**src/rtl/fetch_unit.sv**
```systemverilog
// fetch_unit
// Instruction-fetch stage. Issues requests to instruction memory with a
// req/ack handshake, and loads the IF/ID pipeline register. A one-entry
// buffer catches an acknowledged instruction while decode stalls. The stage
// drops wrong-path data when a branch redirects while a request is in flight.
//
// Ports
//   i_clk, i_reset        rising-edge clock, async active-high reset
//   i_write_pc/_ifid      0 = hold (load-use stall)
//   i_pc_src              1 = taken-branch redirect to i_branch_target
//   o_imem_req/o_imem_addr fetch request and its address
//   i_imem_ack/i_imem_rdata memory response (ignored while o_imem_req=0)
//   o_ifid_instr/_pc4/_valid IF/ID pipeline register
//   o_fetch_busy          IF/ID refill waiting on memory
module fetch_unit #(
    parameter int                 ADDR_W   = 32,
    parameter int                 INSTR_W  = 32,
    parameter logic [ADDR_W-1:0]  RESET_PC = {ADDR_W{1'b0}}
) (
    input  logic               i_clk,
    input  logic               i_reset,
    input  logic               i_write_pc,
    input  logic               i_write_ifid,
    input  logic               i_pc_src,
    input  logic [ADDR_W-1:0]  i_branch_target,
    output logic               o_imem_req,
    output logic [ADDR_W-1:0]  o_imem_addr,
    input  logic               i_imem_ack,
    input  logic [INSTR_W-1:0] i_imem_rdata,
    output logic [INSTR_W-1:0] o_ifid_instr,
    output logic [ADDR_W-1:0]  o_ifid_pc4,
    output logic               o_ifid_valid,
    output logic               o_fetch_busy
);

    typedef enum logic [1:0] {
        ST_ISSUE = 2'd0,
        ST_HOLD  = 2'd1,
        ST_DROP  = 2'd2
    } state_t;

    localparam logic [ADDR_W-1:0] PC_STEP = {{(ADDR_W-3){1'b0}}, 3'd4};

    state_t              r_state,      w_state_n;
    logic [ADDR_W-1:0]   r_pc,         w_pc_n;
    logic [ADDR_W-1:0]   r_addr,       w_addr_n;
    logic [INSTR_W-1:0]  r_buf_instr,  w_buf_instr_n;
    logic [ADDR_W-1:0]   r_buf_pc4,    w_buf_pc4_n;
    logic [INSTR_W-1:0]  r_ifid_instr, w_ifid_instr_n;
    logic [ADDR_W-1:0]   r_ifid_pc4,   w_ifid_pc4_n;
    logic                r_ifid_valid, w_ifid_valid_n;
    // Low only during the first cycle after reset so that no request is
    // raised until reset has been seen released at a clock edge.
    logic                r_run;

    logic                w_ack;
    logic                w_stall;
    logic [ADDR_W-1:0]   w_addr_p4;

    // Request and busy are decodes of registered state only.
    assign o_imem_req   = r_run && (r_state != ST_HOLD);
    assign o_imem_addr  = r_addr;
    assign o_fetch_busy = r_run && (((r_state == ST_ISSUE) && !i_imem_ack) ||
                                    (r_state == ST_DROP));
    assign o_ifid_instr = r_ifid_instr;
    assign o_ifid_pc4   = r_ifid_pc4;
    assign o_ifid_valid = r_ifid_valid;

    assign w_ack     = i_imem_ack && o_imem_req;
    assign w_stall   = !i_write_pc || !i_write_ifid;
    assign w_addr_p4 = r_addr + PC_STEP;

    // State and datapath registers.
    always_ff @(posedge i_clk or posedge i_reset) begin
        if (i_reset) begin
            r_state      <= ST_ISSUE;
            r_run        <= 1'b0;
            r_pc         <= RESET_PC;
            r_addr       <= RESET_PC;
            r_buf_instr  <= {INSTR_W{1'b0}};
            r_buf_pc4    <= {ADDR_W{1'b0}};
            r_ifid_instr <= {INSTR_W{1'b0}};
            r_ifid_pc4   <= {ADDR_W{1'b0}};
            r_ifid_valid <= 1'b0;
        end else begin
            r_state      <= w_state_n;
            r_run        <= 1'b1;
            r_pc         <= w_pc_n;
            r_addr       <= w_addr_n;
            r_buf_instr  <= w_buf_instr_n;
            r_buf_pc4    <= w_buf_pc4_n;
            r_ifid_instr <= w_ifid_instr_n;
            r_ifid_pc4   <= w_ifid_pc4_n;
            r_ifid_valid <= w_ifid_valid_n;
        end
    end

    // Next-state and datapath update; priority is redirect > stall > normal.
    always_comb begin
        w_state_n      = r_state;
        w_pc_n         = r_pc;
        w_addr_n       = r_addr;
        w_buf_instr_n  = r_buf_instr;
        w_buf_pc4_n    = r_buf_pc4;
        w_ifid_instr_n = r_ifid_instr;
        w_ifid_pc4_n   = r_ifid_pc4;
        w_ifid_valid_n = r_ifid_valid;

        case (r_state)
            ST_ISSUE: begin
                if (i_pc_src) begin
                    w_ifid_valid_n = 1'b0;
                    w_pc_n         = i_branch_target;
                    if (w_ack) begin
                        w_addr_n = i_branch_target;
                    end else begin
                        // Request in flight cannot be aborted; eat its data.
                        w_state_n = ST_DROP;
                    end
                end else if (w_ack) begin
                    if (w_stall) begin
                        w_buf_instr_n = i_imem_rdata;
                        w_buf_pc4_n   = w_addr_p4;
                        w_state_n     = ST_HOLD;
                    end else begin
                        w_ifid_instr_n = i_imem_rdata;
                        w_ifid_pc4_n   = w_addr_p4;
                        w_ifid_valid_n = 1'b1;
                        w_pc_n         = w_addr_p4;
                        w_addr_n       = w_addr_p4;
                    end
                end else if (!w_stall) begin
                    w_ifid_valid_n = 1'b0;
                end else begin
                    w_ifid_valid_n = r_ifid_valid;
                end
            end
            ST_HOLD: begin
                if (i_pc_src) begin
                    w_ifid_valid_n = 1'b0;
                    w_pc_n         = i_branch_target;
                    w_addr_n       = i_branch_target;
                    w_state_n      = ST_ISSUE;
                end else if (!w_stall) begin
                    w_ifid_instr_n = r_buf_instr;
                    w_ifid_pc4_n   = r_buf_pc4;
                    w_ifid_valid_n = 1'b1;
                    w_pc_n         = r_buf_pc4;
                    w_addr_n       = r_buf_pc4;
                    w_state_n      = ST_ISSUE;
                end else begin
                    w_state_n = ST_HOLD;
                end
            end
            ST_DROP: begin
                w_ifid_valid_n = 1'b0;
                if (i_pc_src) begin
                    w_pc_n = i_branch_target;
                end else begin
                    w_pc_n = r_pc;
                end
                if (w_ack) begin
                    // Restart at the most recent redirect target.
                    w_addr_n  = i_pc_src ? i_branch_target : r_pc;
                    w_state_n = ST_ISSUE;
                end else begin
                    w_state_n = ST_DROP;
                end
            end
            default: begin
                w_state_n      = ST_ISSUE;
                w_ifid_valid_n = 1'b0;
            end
        endcase
    end

endmodule

```
**config.mk**
```make
export PLATFORM = ihp-sg13g2
export DESIGN_NAME = fetch_unit
export DESIGN_NICKNAME = d
export VERILOG_FILES = /design/src/rtl/fetch_unit.sv
export SDC_FILE = /design/constraint.sdc
export NUM_CORES = 1
export LEC_CHECK = 0
export BUFFER_PORTS_ARGS = -buffer_cell sg13g2_buf_2
export CORE_MARGIN = 35
export CORE_UTILIZATION = 40
export DETAILED_ROUTE_END_ITERATION = 12
export GPL_TIMING_DRIVEN = 0
export SYNTH_ARGS = -nofsm -noshare
export SYNTH_HDL_FRONTEND = slang
export SYNTH_SLANG_ARGS = --single-unit
```
**constraint.sdc**
```tcl
create_clock -name i_clk -period 12 [get_ports i_clk]
set_input_delay 1.8 -clock i_clk [delete_from_list [all_inputs] [get_ports i_clk]]
set_output_delay 1.8 -clock i_clk [all_outputs]
set_load 0.02 [all_outputs]
```
==> results of run 1 <==
==> routing by layer <==
metal | GRT usage [%] | routed length [µm]
Metal5 | 0 | 34
Metal4 | 1.156 | 3472
Metal3 | 14.17 | 25030
Metal2 | 18.30 | 23930
==> cell families (layout without fill, tap and decap cells) <==
family	count (synthesis)	count (layout)	synth area share (%)
compound gates	224	224	12.15
flops	196	196	51.76
other cells	1	1	0.03913
mux	137	137	13.40
buf+inv	124	449	5.751
xor+xnor	32	32	2.504
simple gates	291	291	14.39
==> cells in the final DEF (no fill, tap or decap), types with 37 or more instances in the layout <==
cell and instances:
mux2_1 137, a21oi_1 56, nand2_1 85, buf_2 219, buf_8 37, nor2_1 49, dfrbpq_1 196, buf_1 143
o21ai_1 104
==> power by group through the flow <==
stage / Clock (mW) / Combinational (mW) / Sequential (mW)
global route: 0.635 / 0.449 / 1.21
floorplan: 0 / 0.203 / 1.24
CTS: 0.609 / 0.414 / 1.19
global placement: 0 / 0.395 / 1.21
finish: 0.609 / 0.408 / 1.20
detailed placement: 0 / 0.410 / 1.20
==> worst reg2reg max path: cells and delay by family (launching register included) <==
family / cells / stage delay [ns]
AOI/OAI and AO/OA: 2 / 0.13
buffers and inverters: 8 / 1.43
DFF: 1 / 0.17
and+or+nand+nor: 2 / 0.30
==> sequential cells by signal, summed over array words and instances, names as in the netlist <==
| name | count |
|---|---|
| o_ifid_pc4 | 32 |
| r_pc | 32 |
| r_buf_instr | 32 |
| r_run | 1 |
| o_ifid_valid | 1 |
| o_ifid_instr | 32 |
| r_buf_pc4 | 32 |
| r_state | 2 |
| o_imem_addr | 32 |
==> through the flow <==
| step | cells | setup WS, ns | power (mW) |
|---|---|---|---|
| floorplan | 1005 | 6.668 | 1.444 |
| global placement | 1173 | 5.172 | 1.607 |
| detailed placement | 1277 | 8.109 | 1.612 |
| CTS | 1330 | 8.106 | 2.218 |
| global route | 1330 | 8.068 | 2.291 |
| finish | 1330 | 8.104 | 2.212 |
==> cell usage after synthesis, drive strengths merged, types with 6 or more instances <==
master,count
and3,13
buf,101
nand2b,6
o21ai,104
nor4,15
nand2,86
nand4,21
xnor2,27
nor2b,14
nand3,20
a22oi,26
or2,15
nor3,20
nor2,49
mux2,137
dfrbpq,196
inv,23
a221oi,21
and4,6
and2,19
a21oi,56
a21o,17
==> layout make-up <==
cell class | instances | area (µm²)
multi-input combinational | 684 | 7874
clock buffer | 49 | 1504
fill | 2600 | 23160
sequential | 196 | 9602
buffer | 101 | 941.7
inverter | 23 | 125.2
clock inverter | 4 | 21.77
tie | 1 | 7.258
timing repair buffer | 272 | 2279
==> worst max path at each step <==
stage                                       from                           to  slack [ns]  depth (start not counted)
final                                 i_imem_ack                 o_fetch_busy        8.10                          3
after global routing      r_state[0]$_DFFE_PP0P_                   o_imem_req        8.07                         10
after CTS                             i_imem_ack                 o_fetch_busy        8.11                          3
after detailed placement              i_imem_ack                 o_fetch_busy        8.11                          3
after global placement                   i_reset         r_pc[10]$_DFFE_PP0P_        5.17                          2
after floorplan                          i_reset  o_ifid_instr[0]$_DFFE_PP0P_        6.67                          1
==> impl_summary.txt, run 1 <==
----------------------------------------------------
[Worst hold path]
  Capture endpoint of the worst hold path ... o_ifid_pc4[15]$_DFFE_PP0P_
  HP Start ... o_ifid_pc4[15]$_DFFE_PP0P_
  Hold Path Stages ... 2
  Class of the tightest hold or removal check ... reg -> reg

[Synthesis]
  Number of synthesized register bits ... 196
  Synthesized area divided by synthesized cell count ... 18.46 µm²
  Distinct cell type count of the synthesized netlist ... 33
  Synthesized Nets ... 1075
  Mapped cell area ... 0.01855 mm²
  Yosys top cell by area ... dfrbpq_1
  Area share of the largest cell type after synthesis ... 51.76%
  Leading post-synthesis cells by cell area ... dfrbpq_1 (52%), mux2_1 (13%), o21ai_1 (5.1%)
  Sequential element share of the synthesized area ... 51.76%
  Leading register cell type out of synthesis ... dfrbpq_1
  Number of warnings issued by yosys ... 1
  Synthesized netlist cell count ... 1005

[Die]
  Total die area ... 0.08142 mm²
  Ports ... 169
  Die span in y ... 285.4 µm
  Tap cell instance count ... 0
  Floorplan row count ... 56
  Starting density of the core ... 40.75%
  Die Wd ... 285.4 µm
  CORE AREA ... 0.04552 mm²

[GRT]
  Vias in the first global route ... 9288
  Leftover overflow at the end of global routing ... 0
  GR Util All Layers ... 8.284%
  Wire length of the first global-routing pass ... 74.41 mm
  Largest net degree at the start of global routing ... 17
  Number of antenna violations at the first check in global routing ... 0

[Critical path]
  Startpoint of the worst-slack reg-to-reg timing path ... r_state[0]$_DFFE_PP0P_
  Crit Path Category ... in -> out
  Crit-path cells ... buf_2 > a21oi_1 > buf_2
  Buffers & Inverters on Critical Path ... 2
  Slowest Stage Delay on Critical Path ... 0.13 ns
  Sort of element at the start of the critical path ... input port
  R2R Setup Slk ... 9.84 ns
  Critical-path top delay cell ... buf_2
  Highest net fanout along the worst path ... 4
  Crit-path leading delay family ... buffers and inverters
  Worst reg2reg endpoint ... o_ifid_pc4[5]$_DFFE_PP0P_
  Kind of end point of the critical path ... output port
  Most Frequent Cell on Critical Path ... buf_2
  Cell depth of the worst flop-to-flop path ... 12
  Worst path arrival time ... 2.10 ns
  Required time reported for the critical path endpoint ... 10.20 ns

[Clock network]
  Clock tree from TritonCTS ... done
  Post-cts sizing count ... 0
  Max clock buf depth ... 3
  Insertion delay to the later sink of the worst-skew pair ... 0.38 ns
  Clock-pin transition on the worst setup and hold timing paths ... 0.03 ns
  CTS buffer count ... 49
  CTS Root Buffer Type ... buf_8
  CTS Hold Buffers Added ... 0
  Total setup buffers inserted after CTS ... 0
  Clock net sink count ... 196
  H-tree depth ... 5

[Timing]
  Number of max-fanout violations in the final report ... 1
  Slew Viols, Final ... 0
  Final worst clock skew ... 0.009319 ns
  Final Cycle Share ... 32.47%
  Worst-case headroom to the max-slew limit ... 84.41%
  Setup_tns ... 0 ns
  Worst Hold Margin ... 0.2840 ns
  Worst slew pin tran ... 0.3908 ns
  Achievable frequency ... 0.2567 GHz
  Time the worst path needs with I/O delays and setup ... 3.896 ns
  Final hold violation count ... 0
  Unrepaired setup endpoints after global routing ... no
  Finish-stage setup viols ... 0

[Status]
  Outcome ... finished with violations
  Violated checks ... max-fanout violations

[Pwr]
  Worst vdd rail ir drop ... 1.390 mV
  Clock network power share ... 27.5%
  Sequential Power Share ... 54.0%
  Net switching component of the power ... 0.5157 mW
  Comb power frac ... 18.4%
  Cell Int Power ... 1.694 mW
  Switching Fraction ... 23.32%
  Leakage power figure ... 1594 nW
  Power Density ... 98.93 mW/mm²

[Finish]
  Layout Nets ... 1398
  Final core utilization ... 49.11%
  Fraction of layout instances using a drive strength above 1 ... 21.80%
  Area growth from synthesis to layout ... 20.51%
  Post-route cell area ... 0.02236 mm²
  Antenna fix cells ... 0

[Detailed routing]
  Post-DR vias/cell ... 6.719
  # DRC ... 0
  Wire length per cell ... 39.45 µm
  Detailed Route WL ... 52.47 mm
  Count of routing violations after the opening detailed-route iteration ... 541
  Post-route ant nets ... 0
  Pre-Repair DR Iteration Count ... 5
  Routed via count ... 8936

[Flow run]
  Number of violations of the max-capacitance limit ... 0

[Placed design]
  HPWL after detailed placement ... 41.49 mm
  Post-place instance area ... 0.02083 mm²
  Port Buf Inserts ... 168
  Global placer's final weighted congestion ... 0.5547

----------------------------------------------------
No activity file was read; power rests on OpenSTA's default activity.
==> inputs of run 2 (changes only) <==
Settings changed: ABC_AREA set to 1.
Clock period 12 ns to 4.08 ns, I/O delays scaled along.
==> run 2 against run 1 <==
Die area decreased by 5.3%. Highest routed layer unchanged. Final cell count increased by 3.0%. Flip-flop and latch count unchanged. Sequential power increased to 3.0 times the previous value. Critical endpoint is now r_pc[29]$_DFFE_PP0P_. Global-route usage increased by 0.12 points. Non-clock buffer count decreased by 42. The flow still finishes with violations (max-fanout violations). Clock power increased to 2.9 times the previous value. Clock-buffer cell count unchanged. Critical path type is now reg -> reg. Largest power group unchanged. Worst hold slack improved by 0.0015 ns. Cell area decreased by 6.0%. Total power increased to 2.9 times the previous value.
==> impl_summary.txt, run 2 <==
----------------------------------------------------
[Pwr]
  Power Density ... 307.2 mW/mm²
  Leakage power figure ... 1454 nW
  Worst vdd rail ir drop ... 3.800 mV

[Synthesis]
  Sequential element share of the synthesized area ... 55.62%
  Area share of the largest cell type after synthesis ... 55.62%
  Number of warnings issued by yosys ... 1
  Mapped cell area ... 0.01726 mm²
  Synth cell count leaders ... dfrbpq_1 (196), nand2_1 (181), o21ai_1 (133), inv_1 (110), a21oi_1 (92)
  Leading post-synthesis cells by cell area ... dfrbpq_1 (56%), nand2_1 (7.6%), o21ai_1 (7.0%)
  Yosys top cell by area ... dfrbpq_1
  Number of synthesized register bits ... 196
  Synthesized netlist cell count ... 1054
  Distinct cell type count of the synthesized netlist ... 32
  Synthesized Nets ... 1124
  Synthesized area divided by synthesized cell count ... 16.38 µm²
  Leading register cell type out of synthesis ... dfrbpq_1
  Most repeated cell in the gate-level netlist after synthesis ... dfrbpq_1

[Timing]
  Number of max-fanout violations in the final report ... 1
  Worst slew pin tran ... 0.3610 ns
  Final Cycle Share ... 65.72%
  Worst-case headroom to the max-slew limit ... 85.60%
  Final hold violation count ... 0
  Final worst clock skew ... 0.008023 ns
  Slew Viols, Final ... 0
  Unrepaired setup endpoints after global routing ... no
  Finish-stage setup viols ... 0
  Achievable frequency ... 0.3730 GHz
  Time the worst path needs with I/O delays and setup ... 2.681 ns
  Setup_tns ... 0 ns

[Critical path]
  Sort of element at the start of the critical path ... register
  Worst reg2reg endpoint ... r_pc[29]$_DFFE_PP0P_
  Cell depth of the worst flop-to-flop path ... 15
  Most Frequent Cell on Critical Path ... nand2_2
  Worst path arrival time ... 2.94 ns
  Critical-path top delay cell ... nand4_1
  R2R Setup Slk ... 1.40 ns
  Crit-path cells ... nand2_2 > nor3_2 > nand4_1 > buf_4 > nor3_2 > nand4_1 > nor3_2 > nand3_1 > nor3_2 > nand2b_2 > nand2_2 > nand3_1 > nand2_2 > nand2_2 > nand2_2
  Buffers & Inverters on Critical Path ... 1
  Crit Path Category ... reg -> reg
  Startpoint of the worst-slack reg-to-reg timing path ... o_imem_addr[2]$_DFFE_PP0P_
  Slowest Stage Delay on Critical Path ... 0.37 ns
  Highest net fanout along the worst path ... 6
  Kind of end point of the critical path ... register
  Crit-path leading delay family ... simple AND/OR/NAND/NOR gates
  Required time reported for the critical path endpoint ... 4.34 ns

[Die]
  Floorplan row count ... 54
  Tap cell instance count ... 0
  Die span in y ... 277.8 µm
  Starting density of the core ... 40.79%
  CORE AREA ... 0.04233 mm²
  Ports ... 169
  Total die area ... 0.07715 mm²
  Die Wd ... 277.8 µm

[Clock network]
  Insertion delay to the later sink of the worst-skew pair ... 0.38 ns
  Max clock buf depth ... 3
  Clock tree from TritonCTS ... done
  Post-cts sizing count ... 0
  Clock-pin transition on the worst setup and hold timing paths ... 0.03 ns
  H-tree depth ... 5
  CTS Root Buffer Type ... buf_8
  CTS buffer count ... 49
  Total setup buffers inserted after CTS ... 0
  CTS Hold Buffers Added ... 0
  Clock net sink count ... 196

[GRT]
  Vias in the first global route ... 8947
  GR Util All Layers ... 8.407%
  Wire length of the first global-routing pass ... 71.34 mm
  Leftover overflow at the end of global routing ... 0
  Largest net degree at the start of global routing ... 17
  Number of antenna violations at the first check in global routing ... 0

[Finish]
  Antenna fix cells ... 0
  Post-route cell area ... 0.02100 mm²
  Area growth from synthesis to layout ... 21.66%
  FILL cells ... 2494
  Layout Nets ... 1438
  Most frequent cells in the layout ... dfrbpq_1 (196), nand2_1 (181), buf_2 (167)
  Area used by sequential logic in the layout ... 0.009602 mm²
  Most frequent standard cell in the layout excluding fill and tap cells ... dfrbpq_1
  Footprint of the multi-input gates ... 0.006436 mm²
  Fraction of layout instances using a drive strength above 1 ... 18.39%

[Placed design]
  Port Buf Inserts ... 167
  Global placer's final weighted congestion ... 0.5352
  Post-place instance area ... 0.01948 mm²
  HPWL after detailed placement ... 40.11 mm

[Detailed routing]
  # DRC ... 0
  Count of routing violations after the opening detailed-route iteration ... 576
  Pre-Repair DR Iteration Count ... 4
  Routed via count ... 8604
  Detailed Route WL ... 50.06 mm
  Post-route ant nets ... 0
  Wire length per cell ... 36.54 µm
  Post-DR vias/cell ... 6.280

[Flow run]
  Number of violations of the max-capacitance limit ... 0

[Status]
  Outcome ... finished with violations
  Violated checks ... max-fanout violations

[Worst hold path]
  HP Start ... o_ifid_instr[21]$_DFFE_PP0P_
  Capture endpoint of the worst hold path ... o_ifid_instr[21]$_DFFE_PP0P_
  Class of the tightest hold or removal check ... reg -> reg
  Hold Path Stages ... 2

----------------------------------------------------
run 2: changes by cell type in the layout (fill, tap and decap cells not counted), moves of 14 or more:
| cell | before | now |
|---|---|---|
| o21ai_1 | 104 | 133 |
| or2_1 | 15 | 0 |
| xnor2_1 | 27 | 13 |
| buf_1 | 143 | 157 |
| nand4_1 | 21 | 2 |
| buf_2 | 219 | 167 |
| mux2_1 | 137 | 46 |
| nor2_1 | 49 | 75 |
| nand2_2 | 1 | 17 |
| inv_1 | 27 | 113 |
| nand2_1 | 85 | 181 |
| a21oi_1 | 56 | 92 |
run 2: logic make-up (layout without fill, tap and decap cells):
kind of cell	count (synthesis)	in the layout	share of synthesized area, %
XOR/XNOR	14	14	1.177
flip-flops	196	196	55.62
buffers and inverters	182	498	7.063
multiplexers	46	46	4.835
other	1	1	0.04204
AND/OR/NAND/NOR	324	324	14.89
AO/OA/AOI/OAI	291	291	16.37
run 2: tightest hold or removal path, cell delays in order, from the launching register on:
cell and delay (ns):
dfrbpq_1 0.17, nand2_1 0.04, o21ai_1 0.04
run 2: how the worst max path moves through the flow:
stage	from	end	slack, ns	depth (start not counted)
floorplan	i_reset	o_ifid_instr[0]$_DFFE_PP0P_	1.57	1
CTS	o_imem_addr[2]$_DFFE_PP0P_	r_pc[30]$_DFFE_PP0P_	1.42	16
detailed placement	o_imem_addr[2]$_DFFE_PP0P_	r_pc[30]$_DFFE_PP0P_	1.44	16
global placement	i_reset	r_pc[13]$_DFFE_PP0P_	0.74	2
finish	o_imem_addr[2]$_DFFE_PP0P_	r_pc[29]$_DFFE_PP0P_	1.40	15
global route	o_imem_addr[2]$_DFFE_PP0P_	r_pc[30]$_DFFE_PP0P_	1.16	16
run 2: final cells by class:
class / instances / share of cell area, %
Buffer: 68 / 2.764
Clock buffer: 49 / 7.161
Clock inverter: 4 / 0.1037
Inverter: 114 / 3.049
Multi-Input combinational cell: 675 / 30.64
Sequential cell: 196 / 45.72
Tie cell: 1 / 0.03455
Timing Repair Buffer: 263 / 10.53
run 2: per-layer routing:
layer | wire, µm | track usage (%) | vias up | share of wire [%]
Metal3 | 22870 | 13.71 | 258 | 46
Metal1 | - | - | 4287 | -
Metal5 | 10 | 0 | - | 0.020
Metal2 | 24740 | 20.12 | 4057 | 49
Metal4 | 2439 | 0.4579 | 2 | 4.9
run 2: per-stage QoR:
stage	cells	utilization, %	total power [mW]	hold WS (ns)	setup slack [ns]
global placement	1221	44.37	4.656	0.2767	0.7434
global route	1370	49.62	6.697	0.3018	1.161
CTS	1370	49.62	6.461	0.2899	1.418
finish	1370	49.62	6.451	0.2855	1.399
detailed placement	1317	46.02	4.691	0.2811	1.442
floorplan	1054	-	4.193	0.2670	1.572
run 2: power by group:
group | total [mW] | internal (mW) | switching, mW
combinational | 1.13 | 0.453 | 0.677
sequential | 3.54 | 3.32 | 0.214
clock | 1.79 | 1.17 | 0.617
total | 6.45 | 4.94 | 1.51
==> inputs of run 3 (changes only) <==
Clock period 4.08 ns to 2.63 ns, I/O delays scaled along.
==> run 3 against run 2 <==
The run still ends with max-fanout violations unresolved. Worst setup slack worse by 1.1 ns. Total power grew 55%. Final cell count up 0.51%. Die area unchanged. Critical path type unchanged. Largest cell class unchanged. Cell area grew 0.29%. Non-clock buffer count increased by 7. Wire length grew 0.20%. Combinational power increased by 55%. Clock skew down 0.00062 ns.
==> impl_summary.txt, run 3 (synthesis results as in run 2) <==
----------------------------------------------------
[Finish]
  Post-route cell area ... 0.02107 mm²
  Fraction of layout instances using a drive strength above 1 ... 18.52%
  Area growth from synthesis to layout ... 22.02%
  Most frequent standard cell in the layout excluding fill and tap cells ... dfrbpq_1
  Finished Layout Cells ... 1377
  Layout Nets ... 1445
  Most frequent cells in the layout ... dfrbpq_1 (196), nand2_1 (181), buf_2 (169)
  Antenna fix cells ... 0

[Clock network]
  Clock-pin transition on the worst setup and hold timing paths ... 0.03 ns
  Max clock buf depth ... 3
  Insertion delay to the later sink of the worst-skew pair ... 0.38 ns
  CTS Hold Buffers Added ... 0
  H-tree depth ... 5
  Clock net sink count ... 196
  CTS Root Buffer Type ... buf_8
  CTS buffer count ... 49
  Clock tree from TritonCTS ... done

[Timing]
  Time the worst path needs with I/O delays and setup ... 2.364 ns
  Final worst clock skew ... 0.007403 ns
  Worst slew pin tran ... 0.3842 ns
  Unrepaired setup endpoints after global routing ... no
  Worst-case headroom to the max-slew limit ... 84.68%
  Slew Viols, Final ... 0
  Finish-stage setup viols ... 0
  Achievable frequency ... 0.4229 GHz
  Number of max-fanout violations in the final report ... 1
  Final Cycle Share ... 89.90%
  Final hold violation count ... 0
  Worst setup margin ... 0.2655 ns
  Setup_tns ... 0 ns

[GRT]
  Most used routing layer ... Metal2
  Global Route Metal4 Usage ... 0.4579%
  Largest net degree at the start of global routing ... 17
  Number of antenna violations at the first check in global routing ... 0
  Leftover overflow at the end of global routing ... 0
  Metal3 usage in global routing ... 13.73%
  Wire length of the first global-routing pass ... 71.40 mm
  Metal2 layer usage reported by global route ... 20.12%
  Vias in the first global route ... 8959
  GR Util All Layers ... 8.413%

[Pwr]
  Leakage power figure ... 1450 nW
  Switching Fraction ... 23.42%
  Net switching component of the power ... 2.345 mW
  Sequential Power Share ... 54.8%
  Power Density ... 475.4 mW/mm²
  Worst vdd rail ir drop ... 5.949 mV
  Comb power frac ... 17.5%
  Cell Int Power ... 7.667 mW
  Clock network power share ... 27.7%

[Detailed routing]
  # DRC ... 0
  Routed via count ... 8631
  Wire length per cell ... 36.43 µm
  Post-DR vias/cell ... 6.268
  Count of routing violations after the opening detailed-route iteration ... 530
  Post-route ant nets ... 0
  Pre-Repair DR Iteration Count ... 5
  Detailed Route WL ... 50.16 mm

[Worst hold path]
  Capture endpoint of the worst hold path ... r_state[1]$_DFFE_PP0P_
  Hold Path Stages ... 2
  HP Start ... i_imem_ack
  Class of the tightest hold or removal check ... in -> reg

[Critical path]
  Cell depth of the worst flop-to-flop path ... 18
  Slowest Stage Delay on Critical Path ... 0.27 ns
  Crit-path cells ... nand2_2 > nor3_2 > nand4_1 > buf_4 > nor3_2 > nand4_1 > buf_2 > nor3_2 > nand3_1 > buf_4 > nor2_2 > nand3_1 > nand2_2 > nand2_2 > nand2_2 > nand2_2 > nand2_2 > nand2_2
  Startpoint of the worst-slack reg-to-reg timing path ... o_imem_addr[2]$_DFFE_PP0P_
  Crit-path leading delay family ... simple AND/OR/NAND/NOR gates
  Crit Path Category ... reg -> reg
  R2R Setup Slk ... 0.27 ns
  Buffers & Inverters on Critical Path ... 3
  Required time reported for the critical path endpoint ... 2.89 ns
  Highest net fanout along the worst path ... 6
  Kind of end point of the critical path ... register
  Worst reg2reg endpoint ... r_pc[30]$_DFFE_PP0P_
  Most Frequent Cell on Critical Path ... nand2_2
  Critical-path top delay cell ... dfrbpq_1
  Worst path arrival time ... 2.62 ns
  Sort of element at the start of the critical path ... register

[Placed design]
  Total instance count after detailed placement ... 1317
  Port Buf Inserts ... 167
  HPWL after detailed placement ... 40.11 mm
  Worst slack, placed ... -0.008402 ns
  Global placer's final weighted congestion ... 0.5352
  Post-place instance area ... 0.01948 mm²

[Die]
  Tap cell instance count ... 0
  Die span in y ... 277.8 µm
  Starting density of the core ... 40.79%
  Total die area ... 0.07715 mm²
  CORE AREA ... 0.04233 mm²
  Die Wd ... 277.8 µm
  Ports ... 169
  Floorplan row count ... 54

[Status]
  Outcome ... finished with violations
  Violated checks ... max-fanout violations

[Flow run]
  Number of violations of the max-capacitance limit ... 0

----------------------------------------------------
[run 3: final cells by class]
cell class	count	area (µm²)
Fill cell	2493	21260
Sequential cell	196	9602
Multi-Input combinational cell	675	6436
Timing Repair Buffer	270	2273
Clock buffer	49	1504
Inverter	114	640.5
Buffer	68	580.6
Clock inverter	4	21.77
Tie cell	1	7.258
[run 3: worst max path at each step]
stage | startpoint | endpoint | slack [ns] | cells after the start
6_report | o_imem_addr[2]$_DFFE_PP0P_ | r_pc[30]$_DFFE_PP0P_ | 0.27 | 18
5_1_grt | o_imem_addr[2]$_DFFE_PP0P_ | r_pc[31]$_DFFE_PP0P_ | 0.03 | 16
3_5_place_dp | o_imem_addr[2]$_DFFE_PP0P_ | r_pc[30]$_DFFE_PP0P_ | -0.008 | 16
3_3_place_gp | i_reset | r_pc[13]$_DFFE_PP0P_ | -0.49 | 2
2_1_floorplan | i_reset | o_ifid_instr[0]$_DFFE_PP0P_ | 0.34 | 1
4_1_cts | r_state[0]$_DFFE_PP0P_ | o_ifid_pc4[16]$_DFFE_PP0P_ | 0.16 | 12
[run 3: metal layers]
metal,routed length (µm),share of wire (%)
Metal5,10,0.020
Metal4,2957,5.9
Metal3,22920,46
Metal2,24270,48
[run 3: repair_timing]
item | 4_1_cts | 5_1_grt
pin swaps | 1 | 3
cloned | 0 | 0
endpoints found under the setup margin | 4 | 16
setup buffers | 2 | 5
gates resized for setup | 0 | 1
[run 3: power by group through the flow]
stage	Combinational (mW)	Sequential, mW	Clock (mW)
after detailed placement	1.77	5.51	0
after CTS	1.78	5.48	2.76
after global routing	1.95	5.55	2.90
after floorplan	0.827	5.68	0
final	1.75	5.49	2.78
after global placement	1.70	5.52	0
[run 3: stage by stage]
| stage | util, % | hold slack (ns) | power [mW] |
|---|---|---|---|
| finish | 49.77 | 0.1937 | 10.01 |
| global route | 49.77 | 0.1797 | 10.39 |
| CTS | 49.66 | 0.1779 | 10.02 |
| detailed placement | 46.02 | 0.2811 | 7.278 |
| global placement | 44.37 | 0.2767 | 7.223 |
| floorplan | - | 0.2670 | 6.505 |
